Note: the PDK is modified. The flow below ran on ASAP7 with modified .lib files, in which the cells' delays, pin capacitances and power were randomly rescaled. The results are therefore not those of the original ASAP7. The other PDK files (.lef, .gds, wire RC) are unchanged.

==> config.mk <==
export PLATFORM = asap7
export DESIGN_NAME = axon_spike_scheduler
export DESIGN_NICKNAME = d
export VERILOG_FILES = /design/src/rtl/axon_spike_scheduler.sv
export SDC_FILE = /design/constraint.sdc
export NUM_CORES = 2
export LEC_CHECK = 0
export BUFFER_PORTS_ARGS = -buffer_cell BUFx2_ASAP7_75t_R
export CORE_MARGIN = 1
export CORE_UTILIZATION = 44
export CORNER = WC
export CTS_CLUSTER_DIAMETER = 10
export CTS_CLUSTER_SIZE = 10
export DETAILED_ROUTE_END_ITERATION = 8
export SETUP_SLACK_MARGIN = 50.0
export SLEW_MARGIN = 0
export SYNTH_ARGS = -nofsm -noshare
export SYNTH_HDL_FRONTEND = slang
export SYNTH_SLANG_ARGS = --single-unit
export WC_NLDM_LIB_FILES = /design/modified/asap7sc7p5t_AO_RVT_SS_nldm_211120.lib /design/modified/asap7sc7p5t_INVBUF_RVT_SS_nldm_220122.lib /design/modified/asap7sc7p5t_OA_RVT_SS_nldm_211120.lib /design/modified/asap7sc7p5t_SIMPLE_RVT_SS_nldm_211120.lib /design/modified/asap7sc7p5t_SEQ_RVT_SS_nldm_220123.lib
==> constraint.sdc <==
# times in ps, capacitances in fF
create_clock -name wb_clk_i -period 5520 [get_ports wb_clk_i]
set_input_delay 1104 -clock wb_clk_i [delete_from_list [all_inputs] [get_ports wb_clk_i]]
set_output_delay 1104 -clock wb_clk_i [all_outputs]
set_load 2 [all_outputs]
==> src/rtl/axon_spike_scheduler.sv <==
// Per-timestep axon sequencer: snapshots both cores' spike vectors on start,
// then issues every set axon as {core, index}, round-robin between the cores,
// and finishes each timestep with a one-cycle done pulse.
module axon_spike_scheduler #(
    parameter int NUM_AXONS = 256,
    parameter int IDX_W     = 8,
    parameter int TS_W      = 16
) (
    input  logic                 wb_clk_i,
    input  logic                 wb_rst_ni,
    input  logic                 start_i,
    input  logic                 abort_i,
    input  logic [1:0]           core_en_i,
    input  logic [NUM_AXONS-1:0] spike_axon_0_i,
    input  logic [NUM_AXONS-1:0] spike_axon_1_i,
    output logic                 axon_valid_o,
    input  logic                 axon_ready_i,
    output logic                 axon_core_o,
    output logic [IDX_W-1:0]     axon_idx_o,
    output logic                 busy_o,
    output logic                 done_o,
    output logic [TS_W-1:0]      ts_count_o,
    output logic [IDX_W+1:0]     spike_count_o
);

    typedef enum logic [1:0] {S_IDLE, S_ISSUE, S_DONE} state_t;

    state_t                state_q, state_d;
    logic [NUM_AXONS-1:0]  snap0_q, snap1_q, snap0_d, snap1_d;
    logic                  last_grant_q, last_grant_d;
    logic                  valid_d, core_d;
    logic [IDX_W-1:0]      idx_d;
    logic [TS_W-1:0]       ts_d;
    logic [IDX_W+1:0]      cnt_d;
    logic                  regrant, any0, any1;
    logic                  xfer;

    // Lowest set bit wins, giving ascending issue order within a core.
    function automatic logic [IDX_W-1:0] lowest_set(input logic [NUM_AXONS-1:0] vec);
        logic [IDX_W-1:0] idx;
        idx = '0;
        for (int i = NUM_AXONS - 1; i >= 0; i--) begin
            if (vec[i]) idx = IDX_W'(i);
        end
        return idx;
    endfunction

    assign xfer   = axon_valid_o & axon_ready_i;
    assign busy_o = (state_q != S_IDLE);
    assign done_o = (state_q == S_DONE);

    // Next-state, snapshot update and registered-output selection.
    always_comb begin
        state_d      = state_q;
        snap0_d      = snap0_q;
        snap1_d      = snap1_q;
        last_grant_d = last_grant_q;
        valid_d      = axon_valid_o;
        core_d       = axon_core_o;
        idx_d        = axon_idx_o;
        ts_d         = ts_count_o;
        cnt_d        = spike_count_o;
        regrant      = 1'b0;
        any0         = 1'b0;
        any1         = 1'b0;

        if (abort_i) begin
            // Abort drops the timestep silently; counters keep their values.
            state_d = S_IDLE;
            snap0_d = '0;
            snap1_d = '0;
            valid_d = 1'b0;
        end else begin
            unique case (state_q)
                S_IDLE: begin
                    if (start_i) begin
                        snap0_d = spike_axon_0_i & {NUM_AXONS{core_en_i[0]}};
                        snap1_d = spike_axon_1_i & {NUM_AXONS{core_en_i[1]}};
                        cnt_d   = '0;
                        state_d = S_ISSUE;
                        regrant = 1'b1;
                    end
                end
                S_ISSUE: begin
                    if (xfer) begin
                        if (axon_core_o) snap1_d[axon_idx_o] = 1'b0;
                        else             snap0_d[axon_idx_o] = 1'b0;
                        cnt_d   = spike_count_o + (IDX_W+2)'(1);
                        regrant = 1'b1;
                    end else if (!axon_valid_o) begin
                        // Valid is low in ISSUE only once both snapshots are empty.
                        state_d = S_DONE;
                    end
                end
                S_DONE: begin
                    state_d = S_IDLE;
                    ts_d    = ts_count_o + TS_W'(1);
                end
                default: state_d = S_IDLE;
            endcase
        end

        if (regrant) begin
            any0    = |snap0_d;
            any1    = |snap1_d;
            valid_d = any0 | any1;
            if (any0 && any1) core_d = ~last_grant_q;
            else if (any0)    core_d = 1'b0;
            else if (any1)    core_d = 1'b1;
            if (valid_d) begin
                last_grant_d = core_d;
                idx_d        = core_d ? lowest_set(snap1_d) : lowest_set(snap0_d);
            end
        end
    end

    // State, snapshots and all outputs are registered; reset clears everything.
    always_ff @(posedge wb_clk_i or negedge wb_rst_ni) begin
        if (!wb_rst_ni) begin
            state_q       <= S_IDLE;
            snap0_q       <= '0;
            snap1_q       <= '0;
            last_grant_q  <= 1'b1;
            axon_valid_o  <= 1'b0;
            axon_core_o   <= 1'b0;
            axon_idx_o    <= '0;
            ts_count_o    <= '0;
            spike_count_o <= '0;
        end else begin
            state_q       <= state_d;
            snap0_q       <= snap0_d;
            snap1_q       <= snap1_d;
            last_grant_q  <= last_grant_d;
            axon_valid_o  <= valid_d;
            axon_core_o   <= core_d;
            axon_idx_o    <= idx_d;
            ts_count_o    <= ts_d;
            spike_count_o <= cnt_d;
        end
    end

endmodule

==> asap7_excerpts/config.mk <==
# Excerpt of asap7/config.mk
# A value set with ?= is a default, which the design's own settings replace.
export DONT_USE_CELLS          = *x1p*_ASAP7* *xp*_ASAP7*
export DONT_USE_CELLS          += SDF* ICG*
export IO_PLACER_H             ?= M4
export IO_PLACER_V             ?= M5
export PLACE_DENSITY ?= 0.60
export MIN_ROUTING_LAYER       ?= M2
export MIN_CLK_ROUTING_LAYER   ?= M4
export MAX_ROUTING_LAYER       ?= M7
==> asap7_excerpts/tech.lef <==
# Excerpt of asap7/lef/asap7_tech_1x_201209.lef
LAYER M2
  TYPE ROUTING ;
  DIRECTION HORIZONTAL ;
  WIDTH 0.018 ;
  PITCH 0.045 0.036 ;
END M2
LAYER M3
  TYPE ROUTING ;
  DIRECTION VERTICAL ;
  PITCH 0.036 ;
  WIDTH 0.018 ;
END M3
LAYER M4
  TYPE ROUTING ;
  DIRECTION HORIZONTAL ;
  PITCH 0.048 ;
  WIDTH 0.024 ;
END M4
LAYER M5
  TYPE ROUTING ;
  DIRECTION VERTICAL ;
  PITCH 0.048 ;
  WIDTH 0.024 ;
END M5
LAYER M6
  TYPE ROUTING ;
  DIRECTION HORIZONTAL ;
  PITCH 0.064 ;
  WIDTH 0.032 ;
END M6
LAYER M7
  TYPE ROUTING ;
  DIRECTION VERTICAL ;
  PITCH 0.064 ;
  WIDTH 0.032 ;
  TYPE ROUTING ;
  DIRECTION VERTICAL ;
END M7
# Excerpt of asap7/lef/asap7sc7p5t_28_R_1x_220121a.lef
SITE asap7sc7p5t
  CLASS CORE ;
  SIZE 0.054 BY 0.270 ;
END asap7sc7p5t
==> asap7_excerpts/setRC.tcl <==
# Excerpt of asap7/setRC.tcl
# Resistance in kohm and capacitance in fF, per um of wire. Final timing uses extracted values instead.
set_layer_rc -layer M2 -resistance 4.62311E-02 -capacitance 1.84542E-01
set_layer_rc -layer M3 -resistance 3.63251E-02 -capacitance 1.53955E-01
set_layer_rc -layer M4 -resistance 2.03083E-02 -capacitance 1.89434E-01
set_layer_rc -layer M5 -resistance 1.93005E-02 -capacitance 1.71593E-01
set_layer_rc -layer M6 -resistance 1.18619E-02 -capacitance 1.76146E-01
set_layer_rc -layer M7 -resistance 1.25311E-02 -capacitance 1.47030E-01
set_wire_rc -signal -resistance 3.23151E-02 -capacitance 1.73323E-01
set_wire_rc -clock -resistance 5.13971E-02 -capacitance 1.44549E-01
==> asap7_excerpts/modified/cells.lib <==
/* Modified .lib (not the original ASAP7 values) */
/* Excerpt of the modified library that the flow read. Cells: for some kinds of gate, the type with
   the most instances after synthesis. Some cells of the worst setup path after layout are included.
   Delay tables are given for some arcs of that path, cut to the rows and columns near its slews and
   loads. The other tables are samples, cut to their first index points. Units and nominal
   conditions, the same in each file, are given once. Everything else is left out. */
/* /design/modified/asap7sc7p5t_AO_RVT_SS_nldm_211120.lib (modified) */
library (asap7sc7p5t_AO_RVT_SS_nldm_211120) {
  delay_model : table_lookup;
  capacitive_load_unit (1,ff);
  leakage_power_unit : "1pW";
  time_unit : "1ps";
  voltage_unit : "1V";
  nom_voltage : 0.63;
  lu_table_template (delay_template_7x7_x1) {
    variable_1 : input_net_transition;
    variable_2 : total_output_net_capacitance;
  }
  cell (AO21x1_ASAP7_75t_R) {
    area : 0.08748;
    leakage_power () {
      value : 1069.03;
    }
    pin (Y) {
      direction : output;
      function : "(A1 * A2) + (B)";
      timing () {
        related_pin : "A2";
        timing_sense : positive_unate;
        timing_type : combinational;
        cell_rise (delay_template_7x7_x1) {
          index_1 ("20, 40");
          index_2 ("0.72, 1.44, 2.88");
          values ( \
            "33.3159, 39.2527, 50.2383", \
            "39.6727, 45.6644, 56.6371" \
          );
        }
      }
    }
    pin (A1) {
      direction : input;
      capacitance : 0.694583;
    }
    pin (A2) {
      direction : input;
      capacitance : 0.71314;
    }
    pin (B) {
      direction : input;
      capacitance : 0.71434;
    }
  }
  cell (AOI211x1_ASAP7_75t_R) {
    area : 0.17496;
    pin (Y) {
      direction : output;
      function : "(!A1 * !B * !C) + (!A2 * !B * !C)";
      timing () {
        related_pin : "A2";
        timing_sense : negative_unate;
        timing_type : combinational;
        cell_fall (delay_template_7x7_x1) {
          index_1 ("10, 20, 40, 80");
          index_2 ("0.72, 1.44");
          values ( \
            "25.2846, 32.7523", \
            "28.9484, 36.4774", \
            "36.799, 44.3519", \
            "49.2888, 58.8284" \
          );
        }
      }
    }
    pin (A1) {
      direction : input;
      capacitance : 1.02699;
    }
    pin (A2) {
      direction : input;
      capacitance : 1.13786;
    }
    pin (B) {
      direction : input;
      capacitance : 1.10716;
    }
    pin (C) {
      direction : input;
      capacitance : 1.22095;
    }
  }
}
/* /design/modified/asap7sc7p5t_INVBUF_RVT_SS_nldm_220122.lib (modified) */
library (asap7sc7p5t_INVBUF_RVT_SS_nldm_211120) {
  lu_table_template (delay_template_7x7_x1) {
    variable_1 : input_net_transition;
    variable_2 : total_output_net_capacitance;
  }
  power_lut_template (power_template_7x7_x1) {
    variable_1 : input_transition_time;
    variable_2 : total_output_net_capacitance;
  }
  cell (BUFx2_ASAP7_75t_R) {
    area : 0.0729;
    leakage_power () {
      value : 716.642;
    }
    pin (Y) {
      direction : output;
      function : "A";
      internal_power () {
        related_pin : "A";
        rise_power (power_template_7x7_x1) {
          index_1 ("5, 10");
          index_2 ("1.44, 2.88");
          values ( \
            "0.0931151, 0.0973563", \
            "0.0918279, 0.0959269" \
          );
        }
      }
    }
    pin (A) {
      direction : input;
      capacitance : 0.724295;
    }
  }
  cell (BUFx8_ASAP7_75t_R) {
    area : 0.17496;
    pin (Y) {
      direction : output;
      function : "A";
      timing () {
        related_pin : "A";
        timing_sense : positive_unate;
        timing_type : combinational;
        cell_rise (delay_template_7x7_x1) {
          index_1 ("5, 10, 20");
          index_2 ("23.04, 46.08, 92.16, 184.32");
          values ( \
            "45.7493, 64.1007, 100.01, 171.441", \
            "47.4141, 65.7687, 101.685, 173.12", \
            "50.8759, 69.2302, 105.158, 176.57" \
          );
        }
      }
    }
    pin (A) {
      direction : input;
      capacitance : 1.138;
    }
  }
  cell (INVx1_ASAP7_75t_R) {
    area : 0.04374;
    leakage_power () {
      value : 332.364;
    }
    pin (Y) {
      direction : output;
      function : "!A";
      timing () {
        related_pin : "A";
        timing_sense : negative_unate;
        timing_type : combinational;
        cell_rise (delay_template_7x7_x1) {
          index_1 ("5, 10, 20");
          index_2 ("0.72, 1.44, 2.88");
          values ( \
            "10.0354, 14.7695, 24.1175", \
            "11.8226, 16.5894, 25.948", \
            "15.3621, 20.2291, 29.6088" \
          );
        }
      }
    }
    pin (A) {
      direction : input;
      capacitance : 0.706095;
    }
  }
}
/* /design/modified/asap7sc7p5t_OA_RVT_SS_nldm_211120.lib (modified) */
library (asap7sc7p5t_OA_RVT_SS_nldm_211120) {
  lu_table_template (delay_template_7x7_x1) {
    variable_1 : input_net_transition;
    variable_2 : total_output_net_capacitance;
  }
  cell (OA21x2_ASAP7_75t_R) {
    area : 0.10206;
    leakage_power () {
      value : 1497.41;
    }
    pin (Y) {
      direction : output;
      function : "(A1 * B) + (A2 * B)";
      timing () {
        related_pin : "A2";
        timing_sense : positive_unate;
        timing_type : combinational;
        cell_fall (delay_template_7x7_x1) {
          index_1 ("20, 40");
          index_2 ("1.44, 2.88, 5.76");
          values ( \
            "53.5288, 60.5767, 72.1248", \
            "61.7774, 68.79, 80.0192" \
          );
        }
      }
    }
    pin (A1) {
      direction : input;
      capacitance : 0.538655;
    }
    pin (A2) {
      direction : input;
      capacitance : 0.57007;
    }
    pin (B) {
      direction : input;
      capacitance : 0.558188;
    }
  }
}
/* /design/modified/asap7sc7p5t_SIMPLE_RVT_SS_nldm_211120.lib (modified) */
library (asap7sc7p5t_SIMPLE_RVT_SS_nldm_211120) {
  lu_table_template (delay_template_7x7_x1) {
    variable_1 : input_net_transition;
    variable_2 : total_output_net_capacitance;
  }
  power_lut_template (power_template_7x7_x1) {
    variable_1 : input_transition_time;
    variable_2 : total_output_net_capacitance;
  }
  cell (AND3x1_ASAP7_75t_R) {
    area : 0.08748;
    leakage_power () {
      value : 995.148;
    }
    pin (Y) {
      direction : output;
      function : "(A * B * C)";
      internal_power () {
        related_pin : "C";
        rise_power (power_template_7x7_x1) {
          index_1 ("5, 10");
          index_2 ("0.72, 1.44, 2.88");
          values ( \
            "0.0799633, 0.0829348, 0.0859901", \
            "0.078055, 0.0809604, 0.0840127" \
          );
        }
      }
    }
    pin (A) {
      direction : input;
      capacitance : 0.565128;
    }
    pin (B) {
      direction : input;
      capacitance : 0.526467;
    }
    pin (C) {
      direction : input;
      capacitance : 0.525653;
    }
  }
  cell (AND3x2_ASAP7_75t_R) {
    area : 0.10206;
    pin (Y) {
      direction : output;
      function : "(A * B * C)";
      timing () {
        related_pin : "B";
        timing_sense : positive_unate;
        timing_type : combinational;
        cell_rise (delay_template_7x7_x1) {
          index_1 ("160, 320");
          index_2 ("11.52, 23.04, 46.08, 92.16");
          values ( \
            "102.514, 137.704, 206.433, 343.734", \
            "122.15, 157.324, 226.481, 363.962" \
          );
        }
      }
    }
    pin (A) {
      direction : input;
      capacitance : 0.56451;
    }
    pin (B) {
      direction : input;
      capacitance : 0.524766;
    }
    pin (C) {
      direction : input;
      capacitance : 0.558489;
    }
  }
  cell (NAND2x1_ASAP7_75t_R) {
    area : 0.08748;
    leakage_power () {
      value : 387.562;
    }
    pin (Y) {
      direction : output;
      function : "(!A) + (!B)";
      timing () {
        related_pin : "A";
        timing_sense : negative_unate;
        timing_type : combinational;
        cell_rise (delay_template_7x7_x1) {
          index_1 ("5, 10, 20");
          index_2 ("0.72, 1.44, 2.88");
          values ( \
            "19.4741, 25.6491, 37.7388", \
            "21.6132, 27.8412, 39.9811", \
            "26.2156, 32.4058, 44.5462" \
          );
        }
      }
    }
    pin (A) {
      direction : input;
      capacitance : 1.13763;
    }
    pin (B) {
      direction : input;
      capacitance : 1.13707;
    }
  }
  cell (NOR2x1_ASAP7_75t_R) {
    area : 0.08748;
    leakage_power () {
      value : 622.164;
    }
    pin (Y) {
      direction : output;
      function : "(!A * !B)";
      timing () {
        related_pin : "A";
        timing_sense : negative_unate;
        timing_type : combinational;
        cell_rise (delay_template_7x7_x1) {
          index_1 ("5, 10");
          index_2 ("0.72, 1.44");
          values ( \
            "14.0841, 18.7807", \
            "15.7326, 20.464" \
          );
        }
      }
    }
    pin (A) {
      direction : input;
      capacitance : 1.20346;
    }
    pin (B) {
      direction : input;
      capacitance : 1.22324;
    }
  }
  cell (OR3x1_ASAP7_75t_R) {
    area : 0.08748;
    leakage_power () {
      value : 540.783;
    }
    pin (Y) {
      direction : output;
      function : "(A) + (B) + (C)";
      timing () {
        related_pin : "A";
        timing_sense : positive_unate;
        timing_type : combinational;
        cell_rise (delay_template_7x7_x1) {
          index_1 ("5, 10");
          index_2 ("0.72, 1.44");
          values ( \
            "26.9511, 33.7788", \
            "29.3944, 36.2557" \
          );
        }
      }
    }
    pin (A) {
      direction : input;
      capacitance : 0.532704;
    }
    pin (B) {
      direction : input;
      capacitance : 0.495576;
    }
    pin (C) {
      direction : input;
      capacitance : 0.496081;
    }
  }
  cell (TIEHIx1_ASAP7_75t_R) {
    area : 0.04374;
    leakage_power () {
      value : 0.82382;
    }
    pin (H) {
      direction : output;
      function : "1";
    }
  }
  cell (XNOR2x2_ASAP7_75t_R) {
    area : 0.16038;
    leakage_power () {
      value : 1803.98;
    }
    pin (Y) {
      direction : output;
      function : "(A * B) + (!A * !B)";
      timing () {
        related_pin : "A";
        timing_sense : positive_unate;
        timing_type : combinational;
        when : "B";
        cell_rise (delay_template_7x7_x1) {
          index_1 ("5, 10");
          index_2 ("1.44, 2.88");
          values ( \
            "37.382, 44.2809", \
            "38.9334, 45.8347" \
          );
        }
      }
    }
    pin (A) {
      direction : input;
      capacitance : 1.14578;
    }
    pin (B) {
      direction : input;
      capacitance : 1.09066;
    }
  }
}
/* /design/modified/asap7sc7p5t_SEQ_RVT_SS_nldm_220123.lib (modified) */
library (asap7sc7p5t_SEQ_RVT_SS_nldm_220123) {
  lu_table_template (delay_template_7x7) {
    variable_1 : input_net_transition;
    variable_2 : total_output_net_capacitance;
  }
  power_lut_template (passive_power_template_7x1) {
    variable_1 : input_transition_time;
  }
  cell (DFFASRHQNx1_ASAP7_75t_R) {
    area : 0.37908;
    leakage_power () {
      value : 2843.12;
    }
    pin (QN) {
      direction : output;
      function : "IQN";
      timing () {
        related_pin : "CLK";
        timing_sense : non_unate;
        timing_type : rising_edge;
        cell_rise (delay_template_7x7) {
          index_1 ("5, 10");
          index_2 ("0.72, 1.44, 2.88");
          values ( \
            "91.2474, 101.086, 117.4", \
            "93.4763, 103.332, 119.641" \
          );
        }
      }
    }
    pin (CLK) {
      direction : input;
      capacitance : 0.499079;
      internal_power () {
        when : "(!D * !RESETN * !SETN * !QN)";
        rise_power (passive_power_template_7x1) {
          index_1 ("5, 10, 20");
          values ( \
            "0.23774, 0.23598, 0.233191" \
          );
        }
      }
    }
    pin (D) {
      direction : input;
      capacitance : 0.606983;
    }
    pin (RESETN) {
      direction : input;
      capacitance : 0.809629;
    }
    pin (SETN) {
      direction : input;
      capacitance : 1.18037;
    }
    ff (IQN,IQNN) {
      clear : "!SETN";
      clocked_on : "CLK";
      next_state : "!D";
      preset : "!RESETN";
    }
  }
}
Results with the modified .lib:
== The excerpt's cells in the synthesized netlist ==
{| class="wikitable"
|+ Cells by type
! cell type !! number !! total area (µm²)
|-
| INVx1 || 821 || 35.911
|-
| AND3x1 || 571 || 49.951
|-
| DFFASRHQNx1 || 551 || 208.873
|-
| BUFx2 || 542 || 39.512
|-
| AO21x1 || 419 || 36.654
|-
| OA21x2 || 302 || 30.822
|-
| AOI211x1 || 138 || 24.144
|-
| NAND2x1 || 136 || 11.897
|-
| NOR2x1 || 129 || 11.285
|-
| OR3x1 || 94 || 8.223
|-
| XNOR2x2 || 10 || 1.604
|-
| TIEHIx1 || 1 || 0.044
|-
| types not in the excerpt (28) || 963 || 118.258
|-
| total || 4677 || 577.178
|}

== Worst setup path after layout, arc by arc ==
With extracted wires. A load is pins plus wire; the timer also models wire resistance, so a delay can differ from the table's value at that load.

* Path kind: input port to flip-flop
* Input arrival: 1104.0 ps

{| class="wikitable"
|+ Arc by arc
! cell type !! timing arc !! edge in and out !! input wire delay (ps) !! input transition (ps) !! fanout !! output load (fF) !! arc delay (ps)
|-
| BUFx8 || A to Y || rise to rise || 0.1 || 0.4 || 59 || 53.52 || 40.7
|-
| BUFx3 || A to Y || rise to rise || 4.5 || 114.7 || 58 || 47.96 || 134.0
|-
| AND3x2 || B to Y || rise to rise || 1.2 || 243.3 || 28 || 28.30 || 161.2
|-
| AND3x1 || C to Y || rise to rise || 1.7 || 208.2 || 10 || 12.23 || 129.1
|-
| AO32x1 || B1 to Y || rise to rise || 1.2 || 176.8 || 4 || 4.52 || 114.1
|-
| AO211x2 || C to Y || rise to rise || 0.2 || 89.2 || 1 || 0.86 || 62.1
|-
| AO21x1 || A2 to Y || rise to rise || 0.1 || 20.5 || 1 || 1.09 || 36.5
|-
| AO21x1 || A2 to Y || rise to rise || 0.1 || 25.7 || 1 || 1.20 || 39.0
|-
| AOI211x1 || A2 to Y || rise to fall || 0.1 || 27.7 || 1 || 1.35 || 38.5
|-
| OA211x2 || A2 to Y || fall to fall || 0.2 || 48.7 || 1 || 1.13 || 79.2
|-
| OA211x2 || A2 to Y || fall to fall || 0.2 || 29.8 || 1 || 1.01 || 71.1
|-
| OA211x2 || A2 to Y || fall to fall || 0.1 || 29.1 || 1 || 0.71 || 69.1
|-
| [29 not listed] || - || - || - || - || - || - || -
|-
| OAI21x1 || A2 to Y || fall to rise || 0.2 || 31.2 || 1 || 1.18 || 32.4
|-
| AOI211x1 || A2 to Y || rise to fall || 0.1 || 46.5 || 1 || 0.81 || 39.8
|-
| OA211x2 || A2 to Y || fall to fall || 0.1 || 42.7 || 1 || 0.96 || 75.8
|-
| OA211x2 || A2 to Y || fall to fall || 0.1 || 28.7 || 1 || 0.65 || 68.6
|-
| OA21x2 || A2 to Y || fall to fall || 0.0 || 26.9 || 1 || 0.62 || 52.4
|-
| OA211x2 || A2 to Y || fall to fall || 0.0 || 18.1 || 1 || 0.79 || 65.5
|-
| OA21x2 || A1 to Y || fall to fall || 0.1 || 27.7 || 1 || 1.24 || 54.4
|-
| OA21x2 || A1 to Y || fall to fall || 0.2 || 22.1 || 1 || 2.50 || 58.7
|-
| OA21x2 || A1 to Y || fall to fall || 0.7 || 31.2 || 1 || 1.02 || 54.5
|-
| OA21x2 || A1 to Y || fall to fall || 0.1 || 20.7 || 1 || 0.97 || 51.0
|-
| OA211x2 || A1 to Y || fall to fall || 0.1 || 20.4 || 1 || 0.76 || 65.8
|-
| AO221x1 || C to Y || fall to fall || 0.1 || 27.5 || 1 || 0.66 || 56.0
|}

* Data arrival time: 4658.8 ps
* Required time: 5664.5 ps
* Path slack: 1005.6 ps

Results with the modified .lib:
==> flow_results.xml <==
<?xml version="1.0" encoding="UTF-8"?>
<metrics>
  <group name="outcome">
    <metric name="run_status" unit="">complete, no violations</metric>
  </group>
  <group name="critical_path">
    <metric name="cp-start-kind" unit="">input port</metric>
    <metric name="crit_type" unit="">input port to register</metric>
    <metric name="worstPathMaxFanout" unit="">59</metric>
    <metric name="critical-path-top-cell-by-count" unit="">OA211x2_ASAP7_75t_R</metric>
    <metric name="crit_path_end_kind" unit="">register</metric>
    <metric name="critPathMaxStageDelay" unit="ps">161</metric>
    <metric name="worst_ep_arrival_time" unit="ps">4659</metric>
    <metric name="critical_path.slowest_cell" unit="">AND3x2_ASAP7_75t_R</metric>
    <metric name="required" unit="ps">5664</metric>
  </group>
  <group name="synth">
    <metric name="largest_cells_by_area_after_synthesis" unit="">DFFASRHQNx1_ASAP7_75t_R 36%, AND3x1_ASAP7_75t_R 8.7%, AO221x1_ASAP7_75t_R 7.4%</metric>
    <metric name="netlist-cell-type-count" unit="">40</metric>
    <metric name="postSynthAreaPerCell" unit="um^2">0.123</metric>
    <metric name="post_synth_and_or_nand_nor_area_fraction" unit="">0.209</metric>
    <metric name="synth.top_cell.area_share" unit="">0.362</metric>
    <metric name="synth-seq-area-share" unit="">0.362</metric>
    <metric name="synth_async_sr_flop_share" unit="">1.00</metric>
    <metric name="synthesis.area" unit="um^2">577</metric>
    <metric name="ys_seq_elements" unit="">551</metric>
    <metric name="netlist.top_cell.by_area" unit="">DFFASRHQNx1_ASAP7_75t_R</metric>
    <metric name="synth_xor_area_frac" unit="">0.00278</metric>
    <metric name="gate_count_post_synth" unit="">4677</metric>
    <metric name="synth-main-ff-cell" unit="">DFFASRHQNx1_ASAP7_75t_R</metric>
    <metric name="synthAdderAreaFrac" unit="">0</metric>
    <metric name="main_combinational_cell_family_by_area_after_synthesis" unit="">compound AO/OA/AOI/OAI gates</metric>
    <metric name="ys_warn_count" unit="">1</metric>
    <metric name="compound_gate_fraction_of_synth_area" unit="">0.294</metric>
  </group>
  <group name="power">
    <metric name="power_frac_clock" unit="">0.322</metric>
    <metric name="vdd.ir_drop.worst" unit="mV">0.340</metric>
    <metric name="swShare" unit="">0.413</metric>
    <metric name="p_sw" unit="W">0.000111</metric>
    <metric name="internal_power" unit="W">0.000154</metric>
    <metric name="seqPwrFrac" unit="">0.276</metric>
    <metric name="power.density" unit="nW/um^2">419</metric>
    <metric name="p_leak" unit="nW">3720</metric>
    <metric name="combPwrFrac" unit="">0.402</metric>
  </group>
  <group name="sta">
    <metric name="setup_viol" unit="">0</metric>
    <metric name="finalHoldViolations" unit="">0</metric>
    <metric name="period_share" unit="">0.818</metric>
    <metric name="finalSetupTns" unit="ps">0</metric>
    <metric name="setup_repair_after_global_routing_missed_its_margin" unit="">no</metric>
    <metric name="finalCriticalPeriod" unit="ps">4514</metric>
    <metric name="timing_max_transition_violations_final" unit="">0</metric>
    <metric name="worst-slew-pin-transition" unit="ps">294</metric>
    <metric name="clock.fmax" unit="MHz">222</metric>
    <metric name="worst_slack" unit="ps">1006</metric>
    <metric name="worst_clock_skew" unit="ps">22.5</metric>
    <metric name="slew_headroom" unit="">0.0801</metric>
  </group>
  <group name="placement">
    <metric name="gp_congestion" unit="">0.614</metric>
    <metric name="dpl_cell_area" unit="um^2">621</metric>
    <metric name="post-dp-hpwl" unit="mm">13.8</metric>
    <metric name="dpl_worst_slack" unit="ps">856</metric>
    <metric name="place.port_buffers" unit="">556</metric>
  </group>
  <group name="finish">
    <metric name="antennaDiodeCount" unit="">0</metric>
    <metric name="layout_commonest_cell" unit="">INVx1_ASAP7_75t_R</metric>
    <metric name="final_design_area_no_fill" unit="um^2">641</metric>
    <metric name="most-common-layout-cells" unit="">821 x INVx1_ASAP7_75t_R, 585 x BUFx2_ASAP7_75t_R, 570 x AND3x1_ASAP7_75t_R</metric>
    <metric name="layout.nets" unit="">5911</metric>
    <metric name="drive_gt1_frac" unit="">0.262</metric>
    <metric name="syn_to_final_growth" unit="%">11.0</metric>
  </group>
  <group name="floorplan">
    <metric name="rows" unit="">133</metric>
    <metric name="core_region_area" unit="um^2">1300</metric>
    <metric name="ios" unit="">557</metric>
    <metric name="die_width" unit="um">38.2</metric>
    <metric name="die_y" unit="um">38.2</metric>
    <metric name="initial_utilization" unit="">0.444</metric>
    <metric name="die_area" unit="um^2">1460</metric>
  </group>
  <group name="route">
    <metric name="drt-initial-drc-count" unit="">2000</metric>
    <metric name="post-route-drc-count" unit="">0</metric>
    <metric name="detail_route.wirelength" unit="mm">19.7</metric>
    <metric name="dr_total_vias" unit="">49100</metric>
    <metric name="avgViaCountPerCell" unit="">8.58</metric>
    <metric name="detail-route-antenna-nets" unit="">0</metric>
    <metric name="drtPass1Iterations" unit="">8</metric>
    <metric name="wl_per_cell" unit="um">3.43</metric>
  </group>
  <group name="global_route">
    <metric name="grt_use_total" unit="">0.154</metric>
    <metric name="grt_pass1_wl" unit="mm">27.4</metric>
    <metric name="grt_pass1_vias" unit="">41800</metric>
    <metric name="grt.overflow.total" unit="">0</metric>
    <metric name="largest_net_degree_at_the_start_of_global_routing" unit="">75</metric>
  </group>
  <group name="cts">
    <metric name="cts_buffers" unit="">61</metric>
    <metric name="worst_setup_hold_path_clk_slew" unit="ps">19</metric>
    <metric name="cts-root-to-sink-buffers" unit="">3</metric>
    <metric name="cts_post_setup_buffers_inserted" unit="">0</metric>
    <metric name="clkSinkCount" unit="">551</metric>
    <metric name="clock_tree.htree_level_count" unit="">2</metric>
    <metric name="worstSkewPairLatency" unit="ps">173</metric>
    <metric name="cts_hold_bufs" unit="">0</metric>
    <metric name="clock_tree_from_tritoncts" unit="">built</metric>
    <metric name="post_cts_resize_count" unit="">0</metric>
    <metric name="clock_tree.root_cell" unit="">BUFx8_ASAP7_75t_R</metric>
  </group>
  <group name="flow_run">
    <metric name="drv.max_cap_violation_count" unit="">0</metric>
  </group>
  <group name="min_path">
    <metric name="hold_path.class" unit="">register to register</metric>
  </group>
</metrics>
-- power by group through the flow --
stage / Sequential (W) / Combinational [W] / Clock [W]
global placement: 0.0000753 / 0.000107 / 0
global route: 0.0000743 / 0.000112 / 0.0000901
CTS: 0.0000741 / 0.000107 / 0.0000869
detailed placement: 0.0000754 / 0.000107 / 0
finish: 0.0000741 / 0.000108 / 0.0000866
floorplan: 0.0000752 / 0.0000831 / 0
-- layout make-up --
class / count / area [um^2]
clock inverters: 3 / 0.525
tie cells: 551 / 24.1
repair buffers: 649 / 49.8
inverters: 825 / 36.2
flip-flops and latches: 551 / 209
well taps: 333 / 9.71
fillers: 7258 / 658
clock buffers: 64 / 19.5
multi-input cells: 2753 / 292
-- sequential cells by signal (all words and copies together), names as in the netlist --
name           cells
snap1_q          256
snap0_q          256
axon_valid_o       1
ts_count_o        16
axon_core_o        1
spike_count_o     10
state_q            2
last_grant_q       1
axon_idx_o         8
-- path summary, 6_finish.rpt --
path,startpoint,end,slack [ps],cells past startpoint
setup / recovery,start_i,axon_idx_o[1]$_DFFE_PN0P_,1006,53
hold / removal,ts_count_o[12]$_DFFE_PN0P_,ts_count_o[13]$_DFFE_PN0P_,129,2
max in group asynchronous,wb_rst_ni,last_grant_q$_DFFE_PN1P_,3954,4
setup reg to reg,state_q[0]$_DFFE_PN0P_,axon_idx_o[1]$_DFFE_PN0P_,1926,54
hold reg to reg,ts_count_o[12]$_DFFE_PN0P_,ts_count_o[13]$_DFFE_PN0P_,129,2
min in group asynchronous,wb_rst_ni,snap0_q[131]$_DFF_PN0_,932,1
-- synthesized netlist by cell type (all sizes together), types with 46 or more instances --
library cell / count
INV: 825
AND3: 571
DFFASRHQN: 551
BUF: 547
AO21: 419
OA21: 302
AO221: 292
OA211: 178
AOI211: 138
NAND2: 137
AND2: 135
NOR2: 132
OR3: 94
AND4: 56
NAND3: 50
OR2: 46
-- through the flow --
step	std cells	power, W	util	hold slack [ps]
finish	5729	0.000269	0.493	129
detailed placement	5662	0.000182	0.478	132
global route	5729	0.000276	0.493	135
floorplan	5227	0.000158	-	124
CTS	5729	0.000268	0.493	131
global placement	5662	0.000182	0.478	130
-- kinds of logic after synthesis --
group,Yosys count
AOI/OAI and AO/OA,1443
xor gates and xnor gates,10
buffers and inverters,1372
DFF,551
other,1
and+or+nand+nor,1300
-- worst max-delay path: cells and delay by family --
kind | cells | cell delay (ps)
AO/OA/AOI/OAI | 49 | 3075
buffers and inverters | 2 | 175
AND/OR/NAND/NOR | 2 | 290
-- routing by layer --
| layer | share of wire | track usage | vias up | wire length [um] |
|---|---|---|---|---|
| M4 | 0.15 | 0.0491 | 607 | 3000 |
| M2 | 0.33 | 0.359 | 27000 | 6520 |
| M7 | 0 | 0 | - | 0 |
| M5 | 0.040 | 0.0379 | 12 | 783 |
| M6 | 0.00036 | 0 | 0 | 7 |
| M1 | - | - | 17000 | - |
| M3 | 0.48 | 0.309 | 4621 | 9370 |
No activity file was read; power rests on OpenSTA's default activity.
